File: src/rtl/axi_pkg.sv
// AXI single-beat channel payloads and arbiter FSM state encodings
// shared by the manager arbiter and its round-robin picker.
package axi_pkg;

   localparam int AXI_ID_WIDTH   = 4;
   localparam int AXI_ADDR_WIDTH = 32;
   localparam int AXI_DATA_WIDTH = 64;

   typedef struct packed {
      logic [AXI_ID_WIDTH-1:0]   id;
      logic [AXI_ADDR_WIDTH-1:0] addr;
      logic [2:0]                size;
   } axi_aw_t;

   typedef struct packed {
      logic [AXI_DATA_WIDTH-1:0]   data;
      logic [AXI_DATA_WIDTH/8-1:0] strb;
      logic                        last;
   } axi_w_t;

   typedef struct packed {
      logic [AXI_ID_WIDTH-1:0] id;
      logic [1:0]              resp;
   } axi_b_t;

   typedef struct packed {
      logic [AXI_ID_WIDTH-1:0]   id;
      logic [AXI_ADDR_WIDTH-1:0] addr;
      logic [2:0]                size;
   } axi_ar_t;

   typedef struct packed {
      logic [AXI_ID_WIDTH-1:0]   id;
      logic [AXI_DATA_WIDTH-1:0] data;
      logic [1:0]                resp;
      logic                      last;
   } axi_r_t;

   typedef enum logic [1:0] {
      WR_IDLE,
      WR_AW,
      WR_W,
      WR_B
   } wr_state_e;

   typedef enum logic [1:0] {
      RD_IDLE,
      RD_AR,
      RD_R
   } rd_state_e;

endpackage

File: src/rtl/rr_picker.sv
// Round-robin picker: first asserted request at or above ptr,
// wrapping modulo N.
module rr_picker #(
   parameter  int N  = 4,
   localparam int IW = $clog2(N)
) (
   input  logic          req [N],
   input  logic [IW-1:0] ptr,
   output logic [IW-1:0] gnt_idx,
   output logic          gnt_vld
);

   function automatic int wrap_idx(input int p, input int i);
      int s;
      s = p + i;
      return (s >= N) ? s - N : s;
   endfunction

   logic [IW-1:0] idx;

   // Walk downward so the lowest offset from ptr is the last writer.
   always_comb begin
      gnt_idx = '0;
      gnt_vld = 1'b0;
      idx     = '0;
      for (int i = N - 1; i >= 0; i--) begin
         idx = IW'(wrap_idx(int'(ptr), i));
         if (req[idx]) begin
            gnt_idx = idx;
            gnt_vld = 1'b1;
         end
      end
   end

endmodule

File: src/rtl/axi_mgr_arbiter.sv
// Round-robin share of one AXI subordinate among NUM_MGR single-beat
// managers; write and read directions arbitrate independently.
module axi_mgr_arbiter
   import axi_pkg::*;
#(
   parameter int NUM_MGR = 4,
   parameter int IDX_W   = $clog2(NUM_MGR)
) (
   input  logic    clk,
   input  logic    rst_n,
   input  axi_aw_t i_m_aw      [NUM_MGR],
   input  logic    i_m_awvalid [NUM_MGR],
   output logic    o_m_awready [NUM_MGR],
   input  axi_w_t  i_m_w       [NUM_MGR],
   input  logic    i_m_wvalid  [NUM_MGR],
   output logic    o_m_wready  [NUM_MGR],
   output axi_b_t  o_m_b,
   output logic    o_m_bvalid  [NUM_MGR],
   input  logic    i_m_bready  [NUM_MGR],
   input  axi_ar_t i_m_ar      [NUM_MGR],
   input  logic    i_m_arvalid [NUM_MGR],
   output logic    o_m_arready [NUM_MGR],
   output axi_r_t  o_m_r,
   output logic    o_m_rvalid  [NUM_MGR],
   input  logic    i_m_rready  [NUM_MGR],
   output axi_aw_t o_s_aw,
   output logic    o_s_awvalid,
   input  logic    i_s_awready,
   output axi_w_t  o_s_w,
   output logic    o_s_wvalid,
   input  logic    i_s_wready,
   input  axi_b_t  i_s_b,
   input  logic    i_s_bvalid,
   output logic    o_s_bready,
   output axi_ar_t o_s_ar,
   output logic    o_s_arvalid,
   input  logic    i_s_arready,
   input  axi_r_t  i_s_r,
   input  logic    i_s_rvalid,
   output logic    o_s_rready,
   output logic    o_err_id
);

   wr_state_e        wr_state_q, wr_state_d;
   rd_state_e        rd_state_q, rd_state_d;
   logic [IDX_W-1:0] wr_gnt_q, wr_gnt_d;
   logic [IDX_W-1:0] wr_ptr_q, wr_ptr_d;
   logic [IDX_W-1:0] rd_gnt_q, rd_gnt_d;
   logic [IDX_W-1:0] rd_ptr_q, rd_ptr_d;
   logic             err_q, err_d;
   logic             wr_bad, rd_bad;
   logic [IDX_W-1:0] wr_idx, rd_idx;
   logic             wr_vld, rd_vld;

   function automatic logic [IDX_W-1:0] nxt_ptr(input logic [IDX_W-1:0] g);
      return (g == IDX_W'(NUM_MGR - 1)) ? '0 : g + IDX_W'(1);
   endfunction

   rr_picker #(.N(NUM_MGR)) u_wr_pick (
      .req     (i_m_awvalid),
      .ptr     (wr_ptr_q),
      .gnt_idx (wr_idx),
      .gnt_vld (wr_vld)
   );

   rr_picker #(.N(NUM_MGR)) u_rd_pick (
      .req     (i_m_arvalid),
      .ptr     (rd_ptr_q),
      .gnt_idx (rd_idx),
      .gnt_vld (rd_vld)
   );

   always_comb begin
      wr_state_d  = wr_state_q;
      wr_gnt_d    = wr_gnt_q;
      wr_ptr_d    = wr_ptr_q;
      wr_bad      = 1'b0;
      o_s_aw      = '0;
      o_s_awvalid = 1'b0;
      o_s_w       = '0;
      o_s_wvalid  = 1'b0;
      o_m_b       = '0;
      o_s_bready  = 1'b0;
      for (int i = 0; i < NUM_MGR; i++) begin
         o_m_awready[i] = 1'b0;
         o_m_wready[i]  = 1'b0;
         o_m_bvalid[i]  = 1'b0;
      end
      unique case (wr_state_q)
         WR_IDLE: begin
            if (wr_vld) begin
               wr_gnt_d   = wr_idx;
               wr_state_d = WR_AW;
            end
         end
         WR_AW: begin
            o_s_aw                = i_m_aw[wr_gnt_q];
            o_s_awvalid           = i_m_awvalid[wr_gnt_q];
            o_m_awready[wr_gnt_q] = i_s_awready;
            if (i_m_awvalid[wr_gnt_q] && i_s_awready) wr_state_d = WR_W;
         end
         WR_W: begin
            o_s_w                = i_m_w[wr_gnt_q];
            o_s_wvalid           = i_m_wvalid[wr_gnt_q];
            o_m_wready[wr_gnt_q] = i_s_wready;
            if (i_m_wvalid[wr_gnt_q] && i_s_wready) wr_state_d = WR_B;
         end
         WR_B: begin
            o_m_b                = i_s_b;
            o_m_bvalid[wr_gnt_q] = i_s_bvalid;
            o_s_bready           = i_m_bready[wr_gnt_q];
            if (i_s_bvalid && i_m_bready[wr_gnt_q]) begin
               wr_bad     = i_s_b.id != AXI_ID_WIDTH'(wr_gnt_q);
               wr_ptr_d   = nxt_ptr(wr_gnt_q);
               wr_state_d = WR_IDLE;
            end
         end
         default: wr_state_d = WR_IDLE;
      endcase
   end

   always_comb begin
      rd_state_d  = rd_state_q;
      rd_gnt_d    = rd_gnt_q;
      rd_ptr_d    = rd_ptr_q;
      rd_bad      = 1'b0;
      o_s_ar      = '0;
      o_s_arvalid = 1'b0;
      o_m_r       = '0;
      o_s_rready  = 1'b0;
      for (int i = 0; i < NUM_MGR; i++) begin
         o_m_arready[i] = 1'b0;
         o_m_rvalid[i]  = 1'b0;
      end
      unique case (rd_state_q)
         RD_IDLE: begin
            if (rd_vld) begin
               rd_gnt_d   = rd_idx;
               rd_state_d = RD_AR;
            end
         end
         RD_AR: begin
            o_s_ar                = i_m_ar[rd_gnt_q];
            o_s_arvalid           = i_m_arvalid[rd_gnt_q];
            o_m_arready[rd_gnt_q] = i_s_arready;
            if (i_m_arvalid[rd_gnt_q] && i_s_arready) rd_state_d = RD_R;
         end
         RD_R: begin
            o_m_r                = i_s_r;
            o_m_rvalid[rd_gnt_q] = i_s_rvalid;
            o_s_rready           = i_m_rready[rd_gnt_q];
            if (i_s_rvalid && i_m_rready[rd_gnt_q]) begin
               rd_bad     = i_s_r.id != AXI_ID_WIDTH'(rd_gnt_q);
               rd_ptr_d   = nxt_ptr(rd_gnt_q);
               rd_state_d = RD_IDLE;
            end
         end
         default: rd_state_d = RD_IDLE;
      endcase
   end

   // Misrouted IDs are recorded but the response still goes to the grantee.
   assign err_d    = err_q | wr_bad | rd_bad;
   assign o_err_id = err_q;

   always_ff @(posedge clk or negedge rst_n) begin
      if (!rst_n) begin
         wr_state_q <= WR_IDLE;
         rd_state_q <= RD_IDLE;
         wr_gnt_q   <= '0;
         wr_ptr_q   <= '0;
         rd_gnt_q   <= '0;
         rd_ptr_q   <= '0;
         err_q      <= 1'b0;
      end else begin
         wr_state_q <= wr_state_d;
         rd_state_q <= rd_state_d;
         wr_gnt_q   <= wr_gnt_d;
         wr_ptr_q   <= wr_ptr_d;
         rd_gnt_q   <= rd_gnt_d;
         rd_ptr_q   <= rd_ptr_d;
         err_q      <= err_d;
      end
   end

endmodule
File: config.mk
export PLATFORM = asap7
export DESIGN_NAME = axi_mgr_arbiter
export DESIGN_NICKNAME = d
export VERILOG_FILES = /design/src/rtl/axi_pkg.sv /design/src/rtl/rr_picker.sv /design/src/rtl/axi_mgr_arbiter.sv
export SDC_FILE = /design/constraint.sdc
export NUM_CORES = 1
export LEC_CHECK = 0
export BUFFER_PORTS_ARGS = -buffer_cell BUFx2_ASAP7_75t_R
export CAP_MARGIN = 20
export CELL_PAD_IN_SITES_DETAIL_PLACEMENT = 1
export CELL_PAD_IN_SITES_GLOBAL_PLACEMENT = 2
export CORE_AREA = 1 1 32.1 32.3
export CORNER = BC
export CTS_CLUSTER_SIZE = 14
export DETAILED_ROUTE_END_ITERATION = 7
export DIE_AREA = 0 0 33.1 33.3
export PLACE_DENSITY_LB_ADDON = 0.1
export SLEW_MARGIN = 10
export SYNTH_ARGS = -nofsm -noshare
export SYNTH_HDL_FRONTEND = slang
export SYNTH_SLANG_ARGS = --single-unit
File: constraint.sdc
# times in ps, capacitances in fF
create_clock -name clk -period 270 [get_ports clk]
set_input_delay 54 -clock clk [delete_from_list [all_inputs] [get_ports clk]]
set_output_delay 54 -clock clk [all_outputs]
set_load 1 [all_outputs]
==> flow_summary.toml, run 1 <==
[critical_path]
crit_buf_inv = 5
required_ps = 216
start_kind = "flop"
r2r_cells = 8
cp_max_fo = 7
crit_type = "flop to output port"
critPathTopFamily = "buffers and inverters"
arrival_ps = 230
startpoint = "wr_gnt_q[0]"
path_common_cell = "BUFx6f"
worstSetupPathDepth = 9
crit_path_top_delay_cell = "DFFASRHQNx1"
r2r-start = "wr_gnt_q[0]"
crit_path_end_kind = "output port"
slowest_delay_ps = 41
path_cells = "BUFx6f > BUFx12f > BUFx6f > BUFx12f > AND2x4 > AO21x1 > OR2x2 > OA211x2 > BUFx6f"

[timing]
tightest_slew_ps = 98.8
period_needed_ps = 284
setup_ws_ps = -14.5
setup_viol = 154
finalCritPeriodShare_pct = 105
finClkSkew_ps = 0.916
max_slew_margin_pct = 69.1
finalHoldViolations = 0
final_max_slew_viol_count = 0
fmax_mhz = 3520
rsz0062_at_grt = "true"

[floorplanning]
dieArea_sq_um = 1100
io-pin-count = 962
floorplan.initialDensity_pct = 12.5
fp-row-count = 115
die_width_microns = 33.1
die_h_microns = 33.3
core_area_sq_um = 964

[drt]
wirelength_microns = 10100
wl_m4_microns = 1660
wl_m2_microns = 3410
num_vias = 17000
dr.pass1.iters = 4
wl_per_cell_microns = 3.97
drcViolationCount = 0
via_per_inst = 6.66
dr_wl_m3_microns = 3610
drt_iter0_drc = 196
ant_nets = 0

[finish]
finalCoreUtilization_pct = 22.7
nets = 2969
final_area_sq_um = 219
areaGrowthSynthToFinish_pct = 81.2
n_antenna_cell = 0
drive_gt1_share_pct = 77.2

[synth]
mappedNetlistArea_sq_um = 121
netlist_instances = 1302
synth_top_area_cell = "AND2x2"
async_flop_share_pct = 100
syn_avg_cell_area_sq_um = 0.0926
synth-main-ff-cell = "DFFASRHQNx1"
ys_top_cells_by_area = "AND2x2 (23%), AO21x1 (23%), OA211x2 (16%), OR2x2 (11%), BUFx2 (8.1%)"
yosysMostFrequentCell = "AND2x2"
synth_cell_type_count = 30
yosys-top-cells-count = "AND2x2 (319), AO21x1 (312), OA211x2 (165), OR2x2 (154), BUFx2 (134)"
synth_seq_area_share_pct = 4.09
synth_top_area_share_pct = 23.1
ys_warn_count = 1
synth_seq_cells = 13

[cts]
cts_tree = "done"
h-tree-depth = 1
clock-root-buffer = "BUFx8"
clock_path_buffers = 2
cts.sinks = 13
clk_latency_ps = 33
cts_hold_buffers = 0
clkTransAtPathRegs_ps = 10
numCtsBuffers = 3

[placed_design]
dp_hpwl_microns = 8130
dp_slack_ps = 13.1
placement.io_buffers = 961
placed_area_sq_um = 196
gp_congestion = 0.615

[global_routing]
grt_overflow = 0
grt_max_degree = 74
first_global_vias = 16900
grt_usage_pct = 10.3
grt_pass1_wl_microns = 13100

[flow_run]
maxCapViolations = 0

[outcome]
status = "finished, violations left"
violations = "negative setup slack"

[pwr]
p_leak_nw = 166
power_density_nw_per_um2 = 29400
ir_worst_vdd_mv = 5.57

[worst_hold_path]
hp-class = "input pin to async pin"
## flip-flops by register name (all words and copies together) (netlist names)
name,count
wr_gnt_q,2
wr_ptr_q,2
wr_state_q,2
rd_ptr_q,2
rd_gnt_q,2
o_err_id,1
rd_state_q,2
## cells by family after synthesis
group                     after synthesis  synth area share, %
DFF                                    13                 4.09
xor gates and xnor gates                5                0.677
buffers and inverters                 175                 10.1
other                                   1               0.0363
and+or+nand+nor                       615                 44.9
AOI/OAI and AO/OA                     493                 40.2
## power by group
group,total [mW],switching (mW),internal (mW)
Combinational,6.16,2.57,3.59
Clock,0.0847,0.0297,0.0550
Sequential,0.174,0.0471,0.127
Total,6.42,2.65,3.78
## per-stage QoR
| stage | power [mW] | hold WS [ps] | setup TNS, ps | std cells |
|---|---|---|---|---|
| 3_3_place_gp | 5.24 | 50.8 | 0 | 2478 |
| 4_1_cts | 6.11 | 25.7 | -1531 | 2527 |
| 5_1_grt | 6.75 | 25.1 | -2255 | 2548 |
| 2_1_floorplan | 3.80 | 37.1 | 0 | 1314 |
| 3_5_place_dp | 5.23 | 50.5 | 0 | 2478 |
| 6_report | 6.42 | 25.0 | -1026 | 2548 |
## worst paths after layout
path | end | slack (ps)
min reg2reg | o_err_id | 51
max | o_s_aw[3] | -14
min | wr_state_q[0] | 25
max in group asynchronous | o_err_id | 235
max reg2reg | o_err_id | 32
min in group clk | rd_state_q[1] | 47
## per-layer routing
layer / vias to the layer above / track usage, % / share of wire [%]
M1: 6439 / - / -
M2: 8603 / 19.0 / 34
M3: 1364 / 15.7 / 36
M4: 528 / 8.71 / 16
M5: 16 / 8.11 / 14
M6: 12 / 0.333 / 0.40
M7: - / 0.267 / 0.42
## what timing repair did
item,4_1_cts,5_1_grt
setup buffers,19,11
gates resized for setup,213,146
gates cloned,26,16
pin swaps,58,68
setup endpoints to repair,151,156
## cell usage in the layout, fill, tap and decap left out, types with 2 or more instances in the layout
master,Yosys,final
OR5x1,2,2
BUFx16f,0,5
AO32x1,3,3
BUFx8,0,4
XNOR2x2,3,3
BUFx4f,0,12
INVx11,0,2
NOR2x1,9,9
OR3x1,6,6
BUFx2,134,865
AND4x1,10,10
TIEHIx1,1,13
OA21x2,7,7
OR2x2,154,154
AND2x4,0,86
AO21x1,312,311
INVx1,32,30
AND3x1,88,88
BUFx10,0,2
NAND2x1,18,18
BUFx12f,1,30
DFFASRHQNx1,13,13
AND2x2,319,233
BUFx6f,1,69
OA211x2,165,165
OR4x1,9,9
INVx2,2,2
BUFx3,5,96
## final cells by class
class / count / area (sq um)
Timing Repair Buffer: 1081 / 93.4
Tap cell: 288 / 8.40
Clock buffer: 4 / 0.598
Multi-Input combinational cell: 1113 / 109
Timing Repair inverter: 2 / 0.306
Inverter: 34 / 1.76
Sequential cell: 13 / 4.93
Fill cell: 5483 / 746
Tie cell: 13 / 0.569
Power figures use the tool's default switching activity.
==> run 2: changes to the inputs <==
- SKIP_CTS_REPAIR_TIMING: default -> 1
==> flow_summary.toml, run 2 (synthesis results as in run 1) <==
[timing]
finClkSkew_ps = 0.942
max_slew_margin_pct = 63.4
fmax_mhz = 3170
tightest_slew_ps = 117
period_needed_ps = 315
setup_ws_ps = -45.3
final_max_slew_viol_count = 0
tns_ps = -2653
rsz0062_at_grt = "true"
finalHoldViolations = 0
setup_viol = 146
finalCritPeriodShare_pct = 117

[drt]
num_vias = 16500
ant_nets = 0
drcViolationCount = 0
wirelength_microns = 9550
wl_per_cell_microns = 3.83
dr.pass1.iters = 4
drt_iter0_drc = 249
via_per_inst = 6.63

[critical_path]
path_cells = "BUFx6f > BUFx16f > AND2x4 > AO21x1 > OR2x2 > OA211x2 > BUFx3"
cp_max_fo = 55
crit_type = "flop to output port"
slowest_delay_ps = 45
required_ps = 216
crit_path_end_kind = "output port"
arrival_ps = 261
start_kind = "flop"
crit_path_top_delay_cell = "DFFASRHQNx1"

[placed_design]
gp_congestion = 0.615
placement.io_buffers = 961
dp_hpwl_microns = 8130

[outcome]
status = "finished, violations left"
violations = "negative setup slack"

[cts]
clock-root-buffer = "BUFx8"
h-tree-depth = 1
numCtsBuffers = 3
clkTransAtPathRegs_ps = 10
clock_path_buffers = 2
cts.sinks = 13
cts_tree = "done"
clk_latency_ps = 33

[finish]
areaGrowthSynthToFinish_pct = 68.5
finalCoreUtilization_pct = 21.1
multi_input_area_sq_um = 106
nFillCells = 5452
mostFrequentLayoutCells = "BUFx2 (934), AO21x1 (311), AND2x2 (281)"
drive_gt1_share_pct = 76.6
n_antenna_cell = 0
nets = 2917
final_common_cell = "BUFx2"
seqCellArea_sq_um = 4.93

[global_routing]
grt_pass1_wl_microns = 12400
grt_usage_pct = 9.70
first_global_vias = 16400
grt_max_degree = 74
grt_overflow = 0

[floorplanning]
floorplan.initialDensity_pct = 12.5
dieArea_sq_um = 1100
die_width_microns = 33.1
io-pin-count = 962
core_area_sq_um = 964
fp-row-count = 115
die_h_microns = 33.3

[pwr]
p_leak_nw = 147
power_density_nw_per_um2 = 27400
ir_worst_vdd_mv = 6.57

[worst_hold_path]
hp-class = "input pin to async pin"

[flow_run]
maxCapViolations = 0
run 2: metal layers:
metal | global-route usage [%] | wire length [microns] | up-vias
M6 | 0.105 | 11 | 2
M1 | - | - | 6335
M5 | 8.01 | 1340 | 8
M3 | 14.4 | 3300 | 1315
M2 | 17.8 | 3210 | 8350
M7 | 0.111 | 12 | -
M4 | 8.83 | 1670 | 530
run 2: critical path: cells and delay by family, from the launching register on:
kind            cells  cell delay (ps)
compound gates      2               43
simple gates        2               47
flops               1               45
buf+inv             3               54
run 2: power breakdown:
part           leakage (nW)  internal (mW)  total [mW]  switching (mW)
clock                 0.500         0.0550      0.0856          0.0306
combinational           145           2.99        5.31            2.32
sequential             1.55          0.127       0.174          0.0471
total                   147           3.17        5.57            2.40
run 2: path summary, 6_finish.rpt:
| path | cells after the start | to | start | slack [ps] |
|---|---|---|---|---|
| worst min register to register | 2 | o_err_id | o_err_id | 51 |
| worst min-delay path | 1 | wr_state_q[0] | rst_n | 25 |
| worst max register to register | 7 | o_err_id | wr_gnt_q[0] | 40 |
| max in group asynchronous | 1 | wr_gnt_q[0] | rst_n | 235 |
| min in group clk | 2 | rd_state_q[1] | i_s_arready | 47 |
| worst max-delay path | 7 | o_s_w[31] | wr_gnt_q[0] | -45 |
run 2: area by class of cell:
type                    instances  area share, %
inverters                      34          0.833
tie cells                      13          0.280
multi-input cells            1113           52.0
clock buffers                   4          0.294
flip-flops and latches         13           2.43
repair inverters                1         0.0431
repair buffers               1030           40.0
well taps                     288           4.13
run 2: through the flow:
stage	std cells	instance area, sq um	worst slack (ps)	hold WS [ps]	total power, mW
after floorplan	1314	121	42.6	37.1	3.80
after global placement	2478	196	11.8	50.8	5.24
after detailed placement	2478	196	13.1	50.5	5.23
after CTS	2482	197	-24.7	25.7	5.33
after global routing	2496	203	-38.0	25.1	5.88
final	2496	203	-45.3	24.9	5.57
==> run 3: changes to the inputs <==
- ABC_AREA: default -> 1
- CORE_AREA: 1 1 32.1 32.3 -> 1 1 32.4 32.6
- CTS_CLUSTER_SIZE: 14 -> 30
- DIE_AREA: 0 0 33.1 33.3 -> 0 0 33.4 33.6
- clock period: 270 -> 341 ps (I/O delays scaled with it)
==> flow_summary.toml, run 3 <==
[outcome]
status = "finished clean"

[finish]
multi_input_area_sq_um = 82.2
nets = 2493
seqCellArea_sq_um = 4.93
areaGrowthSynthToFinish_pct = 77.6
n_antenna_cell = 0
drive_gt1_share_pct = 68.4
finalCoreUtilization_pct = 17.6
nFillCells = 5066
final_common_cell = "BUFx2"
mostFrequentLayoutCells = "BUFx2 (962), AO22x1 (302), OA21x2 (155)"

[drt]
num_vias = 14500
drcViolationCount = 0
via_per_inst = 6.98
wirelength_microns = 9340
ant_nets = 0
drt_iter0_drc = 121
wl_per_cell_microns = 4.50
dr.pass1.iters = 4

[timing]
finalCritPeriodShare_pct = 96.3
fmax_mhz = 3050
finClkSkew_ps = 0.943
max_slew_margin_pct = 49.8
tightest_slew_ps = 161
tns_ps = 0
setup_viol = 0
finalHoldViolations = 0
rsz0062_at_grt = "false"
period_needed_ps = 328
final_max_slew_viol_count = 0

[synth]
synth_seq_cells = 13
synth-main-ff-cell = "DFFASRHQNx1"
ys_top_cells_by_area = "AO22x1 (41%), OA21x2 (16%), AND3x1 (8.2%), BUFx2 (6.7%), DFFASRHQNx1 (5.1%)"
synth_cell_type_count = 32
synth_seq_area_share_pct = 5.07
netlist_instances = 874
mappedNetlistArea_sq_um = 97.1
synth_top_area_cell = "AO22x1"
yosys-top-cells-count = "AO22x1 (302), OA21x2 (155), AND3x1 (91), BUFx2 (89), NAND2x1 (36)"
ys_warn_count = 1
syn_avg_cell_area_sq_um = 0.111
async_flop_share_pct = 100
yosysMostFrequentCell = "AO22x1"
synth_top_area_share_pct = 40.8

[floorplanning]
floorplan.initialDensity_pct = 9.88
fp-row-count = 116
core_area_sq_um = 983
dieArea_sq_um = 1120
io-pin-count = 962
die_h_microns = 33.6
die_width_microns = 33.4

[placed_design]
dp_hpwl_microns = 8160
placement.io_buffers = 961
gp_congestion = 0.609

[pwr]
power_density_nw_per_um2 = 19000
ir_worst_vdd_mv = 3.75
p_leak_nw = 98.8
finalPower_mw = 3.27

[cts]
cts.sinks = 13
h-tree-depth = 1
clock-root-buffer = "BUFx8"
clock_path_buffers = 2
cts_tree = "done"
numCtsBuffers = 3
clk_latency_ps = 34
clkTransAtPathRegs_ps = 11

[critical_path]
start_kind = "flop"
crit_buf_inv = 1
r2r-start = "rd_gnt_q[1]"
required_ps = 273
critPathTopFamily = "simple AND/OR/NAND/NOR gates"
arrival_ps = 260
path_common_cell = "AND2x2"
crit_path_end_kind = "output port"
crit_type = "flop to output port"
path_cells = "AND2x2 > AOI22x1 > NAND2x2 > AND2x2 > BUFx2"
crit_path_top_delay_cell = "DFFASRHQNx1"
slowest_delay_ps = 65
startpoint = "rd_gnt_q[1]"
cp_max_fo = 43

[global_routing]
first_global_vias = 13800
grt_overflow = 0
grt_max_degree = 74
grt_usage_pct = 9.26
grt_pass1_wl_microns = 11600

[worst_hold_path]
hp-class = "input pin to async pin"

[flow_run]
maxCapViolations = 0
-- run 3: area by class of cell --
type                            instances  area share [%]
Clock buffer                            4           0.347
Inverter                               34           0.997
Multi-Input combinational cell        723            47.7
Sequential cell                        13            2.86
Tap cell                              291            4.92
Tie cell                               13           0.330
Timing Repair Buffer                  997            42.9
-- run 3: through the flow --
| stage | area [sq um] | setup WS [ps] | hold WS (ps) | std cells |
|---|---|---|---|---|
| after floorplan | 97.7 | 111 | 49.3 | 886 |
| after global placement | 171 | 55.1 | 51.8 | 2065 |
| after detailed placement | 171 | 54.2 | 51.4 | 2065 |
| after CTS | 172 | 13.4 | 38.0 | 2069 |
| after global routing | 172 | 1.83 | 39.6 | 2075 |
| final | 172 | 12.8 | 38.7 | 2075 |
-- run 3: worst paths after layout --
check,to,slack [ps],cells after the start
worst max-delay path,o_s_rready,13,5
worst min-delay path,o_err_id,39,1
worst max register to register,rd_ptr_q[0],96,5
worst min register to register,o_err_id,51,2
max in group asynchronous,wr_state_q[0],290,1
min in group clk,o_err_id,51,2
-- run 3: logic make-up (layout without fill, tap and decap cells) --
kind of cell	after synthesis	count (layout)	synth area share, %
AO/OA/AOI/OAI	512	512	63.6
XOR/XNOR	6	6	1.01
buffers and inverters	138	1035	10.4
flip-flops	13	13	5.07
other	1	13	0.0450
AND/OR/NAND/NOR	204	205	19.9
-- run 3: where the power goes --
| part | switching, mW | internal (mW) |
|---|---|---|
| sequential | 0.0456 | 0.0962 |
| clock | 0.0228 | 0.0435 |
| combinational | 1.58 | 1.48 |
| total | 1.65 | 1.62 |
-- run 3: metal layers --
| layer | track usage, % | wire [microns] | vias up |
|---|---|---|---|
| M7 | 0 | 0 | - |
| M6 | 0 | 0 | 0 |
| M5 | 6.48 | 1200 | 6 |
| M4 | 7.75 | 1580 | 596 |
| M3 | 16.0 | 3610 | 1351 |
| M2 | 16.1 | 2940 | 7324 |
| M1 | - | - | 5207 |
